## config.mk

```make
export PLATFORM = ihp-sg13g2
export DESIGN_NAME = cntr_sched_flat
export DESIGN_NICKNAME = d
export VERILOG_FILES = /design/src/rtl/cntr_sched_pkg.sv /design/src/rtl/cntr_sched_if.sv /design/src/rtl/cntr_sched_rr_arb.sv /design/src/rtl/cntr_sched.sv /design/src/flat_wrapper.sv
export SDC_FILE = /design/constraint.sdc
export NUM_CORES = 1
export LEC_CHECK = 0
export BUFFER_PORTS_ARGS = -buffer_cell sg13g2_buf_2
export CORE_AREA = 24 24 87 90
export DETAILED_ROUTE_END_ITERATION = 10
export DIE_AREA = 0 0 111 114
export PLACE_DENSITY = 0.9
export REMOVE_ABC_BUFFERS = 1
export SLEW_MARGIN = 20
export SYNTH_ARGS = -nofsm -noshare
export SYNTH_HDL_FRONTEND = slang
export SYNTH_SLANG_ARGS = --single-unit
```

## constraint.sdc

```tcl
create_clock -name clk -period 2.29 [get_ports clk]
set_clock_uncertainty 0.2 [all_clocks]
set_input_delay 0.458 -clock clk [delete_from_list [all_inputs] [get_ports clk]]
set_output_delay 0.458 -clock clk [all_outputs]
set_load 0.05 [all_outputs]
```

## src/rtl/cntr_sched_pkg.sv

```systemverilog
// Shared types and constants for the cntr_sched counter scheduler.
package cntr_sched_pkg;

  localparam int CS_W = 4;
  localparam logic [CS_W-1:0] CS_TERM = '1;

  typedef enum logic [1:0] {
    IDLE,
    LOAD,
    RUN,
    DONE
  } cs_state_e;

  // Index of the set bit; requester count never exceeds 8.
  function automatic logic [2:0] oh2idx(input logic [7:0] oh);
    oh2idx = 3'd0;
    for (int i = 0; i < 8; i++) begin
      if (oh[i]) oh2idx = 3'(i);
    end
  endfunction

endpackage

```

## src/rtl/cntr_sched_if.sv

```systemverilog
// Requester/counter bundle between cntr_sched (slave) and its surroundings (master).
interface cntr_sched_if #(
  parameter int NREQ = 4,
  parameter int W    = 4
);
  logic [NREQ-1:0]   req;
  logic [NREQ*W-1:0] start_val;
  logic [NREQ-1:0]   gnt;
  logic [NREQ-1:0]   done;
  logic              busy;
  logic              cnt_ld;
  logic [W-1:0]      cnt_d;
  logic [W-1:0]      cnt_q;

  modport slave (
    input  req, start_val, cnt_q,
    output gnt, done, busy, cnt_ld, cnt_d
  );

  modport master (
    output req, start_val, cnt_q,
    input  gnt, done, busy, cnt_ld, cnt_d
  );
endinterface

```

## src/rtl/cntr_sched_rr_arb.sv

```systemverilog
// Combinational round-robin picker; CNTR_SCHED_FIXED_PRIO_EN pins the search base to index 0.
module cntr_sched_rr_arb #(
  parameter int NREQ = 4,
  parameter int PW   = 2
) (
  input  logic [NREQ-1:0] i_req,
  input  logic [PW-1:0]   i_ptr,
  output logic [NREQ-1:0] o_win,
  output logic            o_valid
);

  logic [PW-1:0] w_base;

`ifdef CNTR_SCHED_FIXED_PRIO_EN
  logic w_unused_ptr;
  assign w_unused_ptr = ^i_ptr;
  assign w_base = '0;
`else
  assign w_base = i_ptr;
`endif

  // Scan upward from the base, wrapping; the first asserted request wins.
  always_comb begin
    int idx;
    o_win   = '0;
    o_valid = 1'b0;
    idx     = 0;
    for (int k = 0; k < NREQ; k++) begin
      idx = int'(w_base) + k;
      if (idx >= NREQ) idx = idx - NREQ;
      if (!o_valid && i_req[idx]) begin
        o_win[idx] = 1'b1;
        o_valid    = 1'b1;
      end
    end
  end

endmodule

```

## src/rtl/cntr_sched.sv

```systemverilog
// Shares one external loadable up-counter among NREQ requesters.
// Build option: CNTR_SCHED_FIXED_PRIO_EN selects fixed lowest-index priority instead of round-robin.
module cntr_sched
  import cntr_sched_pkg::*;
#(
  parameter int NREQ = 4,
  parameter int W    = CS_W
) (
  input logic         clk,
  input logic         rst,
  cntr_sched_if.slave bus
);

  localparam int PW = (NREQ > 1) ? $clog2(NREQ) : 1;
  localparam logic [W-1:0] TERM = {W{1'b1}};

  cs_state_e       r_state, w_state_nxt;
  logic [NREQ-1:0] r_gnt, w_gnt_nxt;
  logic [NREQ-1:0] r_done, w_done_nxt;
  logic            r_busy, w_busy_nxt;
  logic            r_cnt_ld, w_cnt_ld_nxt;
  logic [W-1:0]    r_cnt_d, w_cnt_d_nxt;
  logic [NREQ-1:0] w_win;
  logic            w_valid;
  logic [PW-1:0]   w_ptr;
  logic [2:0]      w_win_idx;

  cntr_sched_rr_arb #(.NREQ(NREQ), .PW(PW)) u_arb (
    .i_req  (bus.req),
    .i_ptr  (w_ptr),
    .o_win  (w_win),
    .o_valid(w_valid)
  );

  assign w_win_idx = oh2idx(8'(w_win));

`ifdef CNTR_SCHED_FIXED_PRIO_EN
  assign w_ptr = '0;
`else
  logic [PW-1:0] r_ptr;
  logic [2:0]    w_gnt_idx;

  assign w_gnt_idx = oh2idx(8'(r_gnt));

  // Next search starts just past the requester that has finished.
  always_ff @(posedge clk or negedge rst) begin
    if (!rst) begin
      r_ptr <= '0;
    end else if (r_state == DONE) begin
      r_ptr <= (int'(w_gnt_idx) == NREQ - 1) ? '0 : PW'(w_gnt_idx + 3'd1);
    end
  end

  assign w_ptr = r_ptr;
`endif

  always_ff @(posedge clk or negedge rst) begin
    if (!rst) begin
      r_state  <= IDLE;
      r_gnt    <= '0;
      r_done   <= '0;
      r_busy   <= 1'b0;
      r_cnt_ld <= 1'b0;
      r_cnt_d  <= '0;
    end else begin
      r_state  <= w_state_nxt;
      r_gnt    <= w_gnt_nxt;
      r_done   <= w_done_nxt;
      r_busy   <= w_busy_nxt;
      r_cnt_ld <= w_cnt_ld_nxt;
      r_cnt_d  <= w_cnt_d_nxt;
    end
  end

  // The load value is captured at grant time, so later start_val changes cannot disturb it.
  always_comb begin
    w_state_nxt  = r_state;
    w_gnt_nxt    = r_gnt;
    w_done_nxt   = '0;
    w_busy_nxt   = r_busy;
    w_cnt_ld_nxt = 1'b0;
    w_cnt_d_nxt  = r_cnt_d;
    case (r_state)
      IDLE: begin
        if (w_valid) begin
          w_gnt_nxt    = w_win;
          w_cnt_d_nxt  = bus.start_val[int'(w_win_idx)*W +: W];
          w_cnt_ld_nxt = 1'b1;
          w_busy_nxt   = 1'b1;
          w_state_nxt  = LOAD;
        end
      end
      LOAD: w_state_nxt = RUN;
      RUN: begin
        if (bus.cnt_q == TERM) begin
          w_done_nxt  = r_gnt;
          w_state_nxt = DONE;
        end
      end
      DONE: begin
        w_gnt_nxt   = '0;
        w_busy_nxt  = 1'b0;
        w_state_nxt = IDLE;
      end
      default: w_state_nxt = IDLE;
    endcase
  end

  assign bus.gnt    = r_gnt;
  assign bus.done   = r_done;
  assign bus.busy   = r_busy;
  assign bus.cnt_ld = r_cnt_ld;
  assign bus.cnt_d  = r_cnt_d;

endmodule

```

## src/flat_wrapper.sv

```systemverilog
// flat-port wrapper written by rule: the top's interface ports become plain ports
module cntr_sched_flat import cntr_sched_pkg::*;
#(
  parameter int NREQ = 4,
  parameter int W    = CS_W
)
  (clk, rst, bus_req, bus_start_val, bus_cnt_q, bus_gnt, bus_done, bus_busy, bus_cnt_ld, bus_cnt_d);
  cntr_sched_if #(.NREQ(NREQ), .W(W)) bus_i ();
  input logic clk;
  input logic rst;
  input wire logic [$bits(bus_i.req)-1:0] bus_req;
  input wire logic [$bits(bus_i.start_val)-1:0] bus_start_val;
  input wire logic [$bits(bus_i.cnt_q)-1:0] bus_cnt_q;
  output wire logic [$bits(bus_i.gnt)-1:0] bus_gnt;
  output wire logic [$bits(bus_i.done)-1:0] bus_done;
  output wire logic [$bits(bus_i.busy)-1:0] bus_busy;
  output wire logic [$bits(bus_i.cnt_ld)-1:0] bus_cnt_ld;
  output wire logic [$bits(bus_i.cnt_d)-1:0] bus_cnt_d;
  assign bus_i.req = bus_req;
  assign bus_i.start_val = bus_start_val;
  assign bus_i.cnt_q = bus_cnt_q;
  assign bus_gnt = bus_i.gnt;
  assign bus_done = bus_i.done;
  assign bus_busy = bus_i.busy;
  assign bus_cnt_ld = bus_i.cnt_ld;
  assign bus_cnt_d = bus_i.cnt_d;
  cntr_sched #(.NREQ(NREQ), .W(W)) u_core (.clk(clk), .rst(rst), .bus(bus_i));
endmodule
```

==> metrics.md, run 1 <==
| Metric | Value |
|---|---|
| Initial detailed-routing violation count | `124` |
| Initial antenna violation count | `0` |
| Gpl congestion | `about 0.56` |
| Worst endpoint required time | `2.15 ns` |
| Global-route wire length before repair | `6.64 mm` |
| Largest area contributor in the netlist | `dfrbpq_1` |
| Layout Nets | `200` |
| Vias/cell | `6.11` |
| Min-Delay Path Class | `flip-flop to flip-flop` |
| Finished Layout Cells | `174` |
| RSZ-0062 raised after global routing | `false` |
| Fraction of the cycle the final worst path needs | `76.2%` |
| Drt wl/cell | `25.1 µm` |
| Fin area | `2320 µm²` |
| Top-Level Pins | `40` |
| Postcts setup bufs | `0` |
| Number of clock sinks | `18` |
| Die Width | `around 110 µm` |
| CP Capture Type | `flip-flop` |
| # setup viols final | `0` |
| Yosys cell types | `29` |
| Total CTS buffers | `5` |
| Area growth from synthesis to layout | `15.1%` |
| Remaining DRCs | `0` |
| Sequential share of the synthesized area | `43.7%` |
| Die Area | `12,700 µm²` |
| Root buffer cell | `buf_2` |
| Lkg Pwr | `107 nW` |
| Starting Density | `53.1%` |
| Yosys warns | `1` |
| Share of the synthesized area in the top cell type | `43.7%` |
| Vias in the first global route | `1,041` |
| Placeable core area | `approximately 3800 µm²` |
| Main synth FF type | `dfrbpq_1` |
| TNS Setup | `0 ns` |
| Gr usage total | `4.82%` |
| Status | `completed` |
| Tap cells | `0` |
| Detailed placement HPWL | `between 3 and 4 mm` |
| Synth Register Bits | `18` |
| Worst Path Arrival | `1.60 ns` |
| Max-fanout violation count | `0` |
| Clock transition at path regs | `0.05 ns` |
| Clock Path Buffers | `2` |
| Dpl cell area | `2270 µm²` |
| Largest net degree at the start of global routing | `9` |
| Cell Area, Synth | `about 2000 µm²` |
| Congestion Overflow GR | `0` |
| Crit start category | `primary input` |
| Syn Area/Cell | `16.0 µm²` |
| Crit-path max FO | `8` |
| Fin crit period | `1.74 ns` |
| Type of the worst setup path | `primary input to flip-flop` |
| Fmax | `573 MHz` |
| CTS H-tree lvls | `2` |
| Final hold vios | `0` |
| Slew @ Worst Pin | `0.488 ns` |
| Number of max-cap violations | `0` |
| Post-layout util | `61.1%` |
| DRT Wirelength | `roughly 4.4 mm` |
| Share of cells above drive strength 1 | `27.6%` |
| Num rows | `16` |
| Max IR drop VDD | `2220 µV` |
| IO Port Bufs | `39` |
| Pre-antenna DRT Iters | `4` |
| Worst-Skew Late Latency | `about 0.18 ns` |
| Cell count after synthesis | `126` |
| Cells after DPL | `167` |
| Hold_buf cts | `0` |
| Number of diodes | `0` |
| Pwr/cell area | `549 nW/µm²` |
| Via count | `1,064` |
| Synth top area cells | `dfrbpq_1 (44%), nand3_1 (5.4%), o21ai_1 (4.9%)` |
| Die height | `114 µm` |
| Max-slew violations | `0` |
| Post-CTS Resized | `0` |
| Most numerous cell in the Yosys netlist | `dfrbpq_1` |
| Post-DRT Antenna Nets | `0` |
| CTS tree | `done` |
| Slew headroom | `between 80% and 90%` |
| Total power | `0.00128 W` |
| Top post-synthesis cells by count | `dfrbpq_1 (18), nand3_1 (12), inv_1 (11), o21ai_1 (11)` |
## logic make-up after synthesis
kind of cell           share of synthesized area, %
AO/OA/AOI/OAI                                  16.5
multiplexers                                   3.60
XOR/XNOR                                      0.719
flip-flops                                     43.7
AND/OR/NAND/NOR                                23.3
buffers and inverters                          12.1
## per-stage QoR
step,worst slack (ns),hold slack (ns)
3_5_place_dp,0.380,0.0832
2_1_floorplan,0.765,0.0695
6_report,0.546,0.103
4_1_cts,0.581,0.103
3_3_place_gp,0.470,0.0787
5_1_grt,0.476,0.120
## layout make-up
class | count | area [µm²]
clock buffers | 5 | 45.4
flip-flops and latches | 18 | 882
clock inverters | 2 | 10.9
fillers | 196 | 1480
inverters | 12 | 67.1
multi-input cells | 88 | 891
repair buffers | 49 | 426
## per-layer routing
layer   global-route usage [%]  wire length, µm  up-vias  part of all wire (%)
Metal5                       0                0        -                     0
Metal3                    7.13             1840       31                    42
Metal2                    12.7             2370      487                    54
Metal4                   0.231              162        0                   3.7
Metal1                       -                -      546                     -
## final timing paths
check | from | endpoint | slack [ns] | depth (start not counted)
max | bus_req[3] | u_core.bus.cnt_d[3] | 0.55 | 7
min | u_core.bus.gnt[0] | u_core.bus.done[0] | 0.10 | 1
max reg2reg | u_core.r_ptr[0] | u_core.bus.cnt_d[3] | 0.62 | 6
min reg2reg | u_core.bus.gnt[0] | u_core.bus.done[0] | 0.10 | 1
max in group asynchronous | rst | u_core.bus.busy | 1.32 | 2
min in group asynchronous | rst | u_core.r_state[0] | 0.28 | 1
## flip-flops by register name, summed over array words and instances, names as in the netlist
signal,flops
u_core.bus.cnt_ld,1
u_core.bus.done,4
u_core.bus.busy,1
u_core.bus.gnt,4
u_core.bus.cnt_d,4
u_core.r_ptr,2
u_core.r_state,2
## critical path, cell delays in order
cell and delay, ns:
buf_2 0.06, buf_1 0.14, inv_1 0.08, a221oi_1 0.42
nand3_1 0.21, mux2_1 0.16, a22oi_1 0.07
## cell usage in the layout (no fill, tap or decap), drive strengths merged
cell    synthesis  routed
a21o            5       5
a21oi           6       6
a221oi          5       5
a22oi           4       4
and2            6       6
buf             8      54
dfrbpq         18      18
inv            12      14
mux2            4       4
nand2           8       8
nand2b          4       4
nand3          12      12
nand3b          1       1
nand4           2       2
nor2            8       8
nor2b           3       3
nor3            4       4
nor4            1       1
o21ai          11      11
or2             1       1
or3             1       1
or4             1       1
xor2            1       1
## power by group
part	internal [W]	switching (W)
Clock	0.0000459	0.0000660
Combinational	0.000182	0.000333
Sequential	0.000584	0.0000631
No activity file was read; power rests on OpenSTA's default activity.
==> run 2, diff against run 1 <==
--- a/config.mk
+++ b/config.mk
@@ -6,10 +6,10 @@
 export NUM_CORES = 1
 export LEC_CHECK = 0
 export BUFFER_PORTS_ARGS = -buffer_cell sg13g2_buf_2
-export CORE_AREA = 24 24 87 90
+export CORE_MARGIN = 24
+export CORE_UTILIZATION = 46
 export DETAILED_ROUTE_END_ITERATION = 10
-export DIE_AREA = 0 0 111 114
-export PLACE_DENSITY = 0.9
+export PLACE_DENSITY = 0.85
 export REMOVE_ABC_BUFFERS = 1
 export SLEW_MARGIN = 20
 export SYNTH_ARGS = -nofsm -noshare
==> constraint.sdc (replaced) <==
create_clock -name clk -period 1.6 [get_ports clk]
set_clock_uncertainty 0.2 [all_clocks]
set_input_delay 0.32 -clock clk [delete_from_list [all_inputs] [get_ports clk]]
set_output_delay 0.32 -clock clk [all_outputs]
set_load 0.05 [all_outputs]
==> metrics.md, run 2 (synthesis gave the netlist of run 1 again) <==
| Metric | Value |
|---|---|
| CP Capture Type | `flip-flop` |
| Number of clock sinks | `18` |
| Num rows | `16` |
| Die Width | `about 110 µm` |
| Remaining DRCs | `0` |
| Multi-input logic area | `891 µm²` |
| Fin crit period | `1.45 ns` |
| Commonest non-fill, non-tap cell in the layout | `buf_2` |
| Placeable core area | `3980 µm²` |
| Die height | `114 µm` |
| # setup viols final | `0` |
| Finished Layout Cells | `roughly 180` |
| Clock Path Buffers | `2` |
| Number of diodes | `0` |
| Final hold vios | `0` |
| CTS tree | `done` |
| Max-fanout violation count | `0` |
| Clock transition at path regs | `about 0.05 ns` |
| Storage element area | `882 µm²` |
| Slew @ Worst Pin | `around 0.33 ns` |
| Via count | `~1,100` |
| Total CTS buffers | `5` |
| Area growth from synthesis to layout | `15.9%` |
| Initial antenna violation count | `0` |
| Largest net degree at the start of global routing | `9` |
| Share of cells above drive strength 1 | `27.8%` |
| CTS H-tree lvls | `2` |
| Min-Delay Path Class | `flip-flop to flip-flop` |
| IO Port Bufs | `39` |
| Top-Level Pins | `40` |
| Number of max-cap violations | `0` |
| Gr usage total | `under 10%` |
| Slew headroom | `87.0%` |
| Max IR drop VDD | `around 4300 µV` |
| Die Area | `13,000 µm²` |
| Crit-path max FO | `8` |
| Hold WS | `0.0954 ns` |
| Type of the worst setup path | `flip-flop to flip-flop` |
| Fraction of the cycle the final worst path needs | `90.7%` |
| Congestion Overflow GR | `0` |
| Post-layout util | `roughly three fifths` |
| Tap cells | `0` |
| Worst Path Arrival | `1.31 ns` |
| Pwr/cell area | `783 nW/µm²` |
| RSZ-0062 raised after global routing | `false` |
| Starting Density | `approximately 51%` |
| Crit start category | `flip-flop` |
| WL Metal3 | `1.84 mm` |
| Detailed placement HPWL | `3.74 mm` |
| Drt wl/cell | `24.8 µm` |
| Gpl congestion | `0.537` |
| Vias in the first global route | `1,040` |
| Fmax | `a little under 700 MHz` |
| Initial detailed-routing violation count | `110` |
| Worst endpoint required time | `1.46 ns` |
| Global-route wire length before repair | `6.57 mm` |
| Status | `completed` |
| Post-DRT Antenna Nets | `0` |
| Max-slew violations | `0` |
| DRT Wirelength | `4.36 mm` |
| Cells after DPL | `169` |
| Fillers | `about 230` |
| Most frequent cells in the layout | `buf_2 (45), dfrbpq_1 (18), inv_1 (13), nand3_1 (12)` |
| Vias/cell | `6.22` |
| Layout Nets | `202` |
| Root buffer cell | `buf_2` |
| Routed length on Metal2 | `~2.3 mm` |
| Metal4 wire length | `between 200 and 250 µm` |
| Worst-Skew Late Latency | `about 0.18 ns` |
| TNS Setup | `0 ns` |
| Pre-antenna DRT Iters | `4` |
| Lkg Pwr | `113 nW` |
## run 2: changes by cell type in the layout (fill, tap and decap cells not counted)
cell,delta
buf_1,+1
buf_2,+1
## run 2: worst paths after layout
| kind | start | end | slack (ns) | cells past startpoint |
|---|---|---|---|---|
| max in group asynchronous | rst | u_core.r_ptr[0] | 0.78 | 2 |
| min in group asynchronous | rst | u_core.bus.cnt_d[2] | 0.16 | 1 |
| worst min register to register | u_core.bus.gnt[0] | u_core.bus.done[0] | 0.1 | 1 |
| worst max register to register | u_core.r_ptr[0] | u_core.bus.cnt_d[3] | 0.15 | 7 |
| worst min-delay path | u_core.bus.gnt[0] | u_core.bus.done[0] | 0.1 | 1 |
| worst max-delay path | u_core.r_ptr[0] | u_core.bus.cnt_d[3] | 0.15 | 7 |
## run 2: repair_timing
action | in CTS | in global routing
setup buffers | 0 | 0
hold buffers | 0 | 0
setup endpoints to repair | 0 | 2
resized for setup | 0 | 1
hold endpoints to repair | 0 | 0
## run 2: report_power, final
part           internal, W  switching, W
combinational     0.000267      0.000477
sequential        0.000837     0.0000920
clock            0.0000657     0.0000925
## run 2: worst max-delay path, cell delays in order (launching register included)
cell	delay (ns)
dfrbpq_1	0.24
buf_1	0.15
and2_1	0.11
a221oi_1	0.14
buf_2	0.16
nand3_1	0.10
mux2_1	0.14
a22oi_1	0.08
## run 2: final cells by class
cell class | count | share of cell area (%)
Inverter | 12 | 2.87
Timing Repair Buffer | 51 | 18.9
Clock inverter | 2 | 0.465
Multi-Input combinational cell | 88 | 38.1
Sequential cell | 18 | 37.7
Clock buffer | 5 | 1.94
## run 2: metrics by stage
| stage | cell area, µm² | power, W | worst slack [ns] |
|---|---|---|---|
| final | 2340 | 0.00183 | 0.150 |
| after global routing | 2340 | 0.00195 | 0.0227 |
| after CTS | 2340 | 0.00184 | 0.103 |
| after detailed placement | 2280 | 0.00169 | 0.112 |
| after global placement | 2280 | 0.00165 | 0.179 |
| after floorplan | 1840 | 0.00143 | 0.213 |
## run 2: routing by layer
metal | global-route usage, % | up-vias | part of all wire, %
Metal4 | 0 | 0 | 4.8
Metal1 | - | 554 | -
Metal3 | 6.63 | 45 | 42
Metal2 | 12.8 | 496 | 53
Metal5 | 0 | - | 0
==> run 3, diff against run 2 <==
--- a/config.mk
+++ b/config.mk
@@ -6,10 +6,11 @@
 export NUM_CORES = 1
 export LEC_CHECK = 0
 export BUFFER_PORTS_ARGS = -buffer_cell sg13g2_buf_2
-export CORE_MARGIN = 24
-export CORE_UTILIZATION = 46
+export CAP_MARGIN = 20
+export CORE_AREA = 24 24 87 90
 export DETAILED_ROUTE_END_ITERATION = 10
-export PLACE_DENSITY = 0.85
+export DIE_AREA = 0 0 111 114
+export PLACE_DENSITY = 0.9
 export REMOVE_ABC_BUFFERS = 1
 export SLEW_MARGIN = 20
 export SYNTH_ARGS = -nofsm -noshare
==> constraint.sdc (replaced) <==
create_clock -name clk -period 1.8 [get_ports clk]
set_clock_uncertainty 0.2 [all_clocks]
set_input_delay 0 -clock clk [delete_from_list [all_inputs] [get_ports clk]]
set_output_delay 0 -clock clk [all_outputs]
set_load 0.05 [all_outputs]
==> metrics.md, run 3 (synthesis gave the netlist of run 1 again) <==
| Metric | Value |
|---|---|
| Status | `completed` |
| Commonest non-fill, non-tap cell in the layout | `buf_2` |
| Hold Path Stages | `6` |
| Vias in the first global route | `1,148` |
| Root buffer cell | `buf_2` |
| Worst endpoint required time | `1.66 ns` |
| Total CTS buffers | `5` |
| Top-Level Pins | `40` |
| Dpl cell area | `2270 µm²` |
| WL Metal3 | `2.06 mm` |
| Global-route wire length before repair | `roughly 8 mm` |
| Crit start category | `primary input` |
| Post-DRT Antenna Nets | `0` |
| Remaining DRCs | `0` |
| Initial detailed-routing violation count | `203` |
| Area growth from synthesis to layout | `35.1%` |
| Type of the worst setup path | `primary input to flip-flop` |
| Reg2reg start | `u_core.r_ptr[0]` |
| Hold Path Sink | `u_core.bus.cnt_d[1]` |
| Gr usage total | `5.83%` |
| Die Area | `between 10,000 and 15,000 µm²` |
| Clock transition at path regs | `0.06 ns` |
| Number of diodes | `0` |
| CTS H-tree lvls | `2` |
| # setup viols final | `0` |
| Crit-path max FO | `8` |
| Starting Density | `53.1%` |
| IO Port Bufs | `39` |
| Pre-antenna DRT Iters | `4` |
| Clock Path Buffers | `2` |
| Detailed placement HPWL | `3.54 mm` |
| Post-layout util | `71.7%` |
| Drt wl/cell | `around 27 µm` |
| Most frequent cells in the layout | `buf_2 (46), dlygate4sd3_1 (22), dfrbpq_1 (17), inv_1 (13), nand3_1 (12)` |
| Gpl congestion | `0.566` |
| Final hold vios | `0` |
| CTS tree | `done` |
| Number of max-cap violations | `0` |
| Die height | `114 µm` |
| R2r setup slk | `0.04 ns` |
| Fin crit period | `between 1.5 and 2 ns` |
| DRT Wirelength | `5.28 mm` |
| Die Width | `111 µm` |
| Max-fanout violation count | `0` |
| R2R cell count | `7` |
| Pwr/cell area | `626 nW/µm²` |
| Congestion Overflow GR | `0` |
| Hold WS | `~0.043 ns` |
| Hold_sp | `bus_req[1]` |
| Lkg Pwr | `a little over 90 nW` |
| Fillers | `161` |
| Internal power | `0.00108 W` |
| Layout Nets | `225` |
| Tap cells | `0` |
| Fraction of the cycle the final worst path needs | `a little over nine tenths` |
| Sequential power share | `48.0%` |
| Vias/cell | `6.31` |
| Max-slew violations | `0` |
| Top layer in use | `Metal4` |
| Share of cells above drive strength 1 | `26.6%` |
| Worst-Skew Late Latency | `0.18 ns` |
| Clk network pwr share | `8.7%` |
| Fin area | `2730 µm²` |
| Via count | `1,255` |
| Number of clock sinks | `18` |
| Switching Fraction | `36.6%` |
| Min-Delay Path Class | `primary input to flip-flop` |
| CP Capture Type | `flip-flop` |
| Dpl ws | `slightly below 0.3 ns` |
| Max IR drop VDD | `just over 3000 µV` |
| Fmax | `567 MHz` |
| Initial antenna violation count | `0` |
| Comb pwr share | `between 40 and 50%` |
| Worst Path Arrival | `between 1.5 and 2 ns` |
| Final WS setup | `0.0378 ns` |
| Placeable core area | `3800 µm²` |
| Metal4 wire length | `474 µm` |
| P_sw | `0.000624 W` |
| Num rows | `16` |
| Routed length on Metal2 | `2.75 mm` |
| Reg2Reg Capture Point | `u_core.bus.cnt_d[2]` |
| Slew headroom | `78.8%` |
| Slew @ Worst Pin | `around 0.53 ns` |
| Largest net degree at the start of global routing | `9` |
run 3: per-stage QoR:
step,setup TNS [ns],power [W],instances
6_report,0,0.00171,199
5_1_grt,-0.0259,0.00180,199
4_1_cts,0,0.00168,197
3_5_place_dp,0,0.00149,168
3_3_place_gp,0,0.00147,168
2_1_floorplan,0,0.00127,118
run 3: timing repair:
action,4_1_cts,5_1_grt
hold buffers,22,0
endpoints found under the setup margin,0,1
setup buffers,0,2
hold endpoints to repair,16,0
gates resized for setup,0,5
run 3: cell type report:
type                            count  area (µm²)  share of cell area, %
Sequential cell                    18         884                   32.4
Clock inverter                      2        10.9                  0.399
Clock buffer                        5        45.4                   1.66
Multi-Input combinational cell     88         907                   33.3
Timing Repair Buffer               74         811                   29.8
Inverter                           12        67.1                   2.46
run 3: worst max-delay path by stage:
stage	startpoint	endpoint	slack [ns]	cells after the start
2_1_floorplan	u_core.r_ptr[0]	u_core.bus.cnt_d[1]	0.45	5
3_3_place_gp	u_core.r_ptr[1]	u_core.bus.cnt_d[2]	0.38	5
3_5_place_dp	u_core.r_ptr[1]	u_core.bus.cnt_d[2]	0.29	5
4_1_cts	u_core.r_ptr[0]	u_core.bus.cnt_d[2]	0.006	7
5_1_grt	u_core.r_ptr[0]	u_core.bus.cnt_d[2]	-0.03	7
6_report	bus_req[2]	u_core.bus.cnt_d[2]	0.04	9
run 3: worst max-delay path, cell delays in order:
cell	delay (ns)
dlygate4sd3_1	0.36
buf_2	0.08
buf_1	0.14
inv_1	0.07
o21ai_1	0.08
a221oi_1	0.23
a221oi_1	0.15
dlygate4sd3_1	0.43
a22oi_1	0.07
run 3: power by group through the flow:
stage	registers [W]	logic (W)	clock network, W
finish	0.000820	0.000738	0.000149
global route	0.000835	0.000792	0.000170
CTS	0.000817	0.000706	0.000153
detailed placement	0.000827	0.000663	0
global placement	0.000820	0.000646	0
floorplan	0.000987	0.000284	0
run 3: per-layer routing:
metal	vias to the layer above	GRT usage [%]
Metal5	-	0
Metal4	0	0.309
Metal3	75	8.07
Metal2	584	16.1
Metal1	596	-
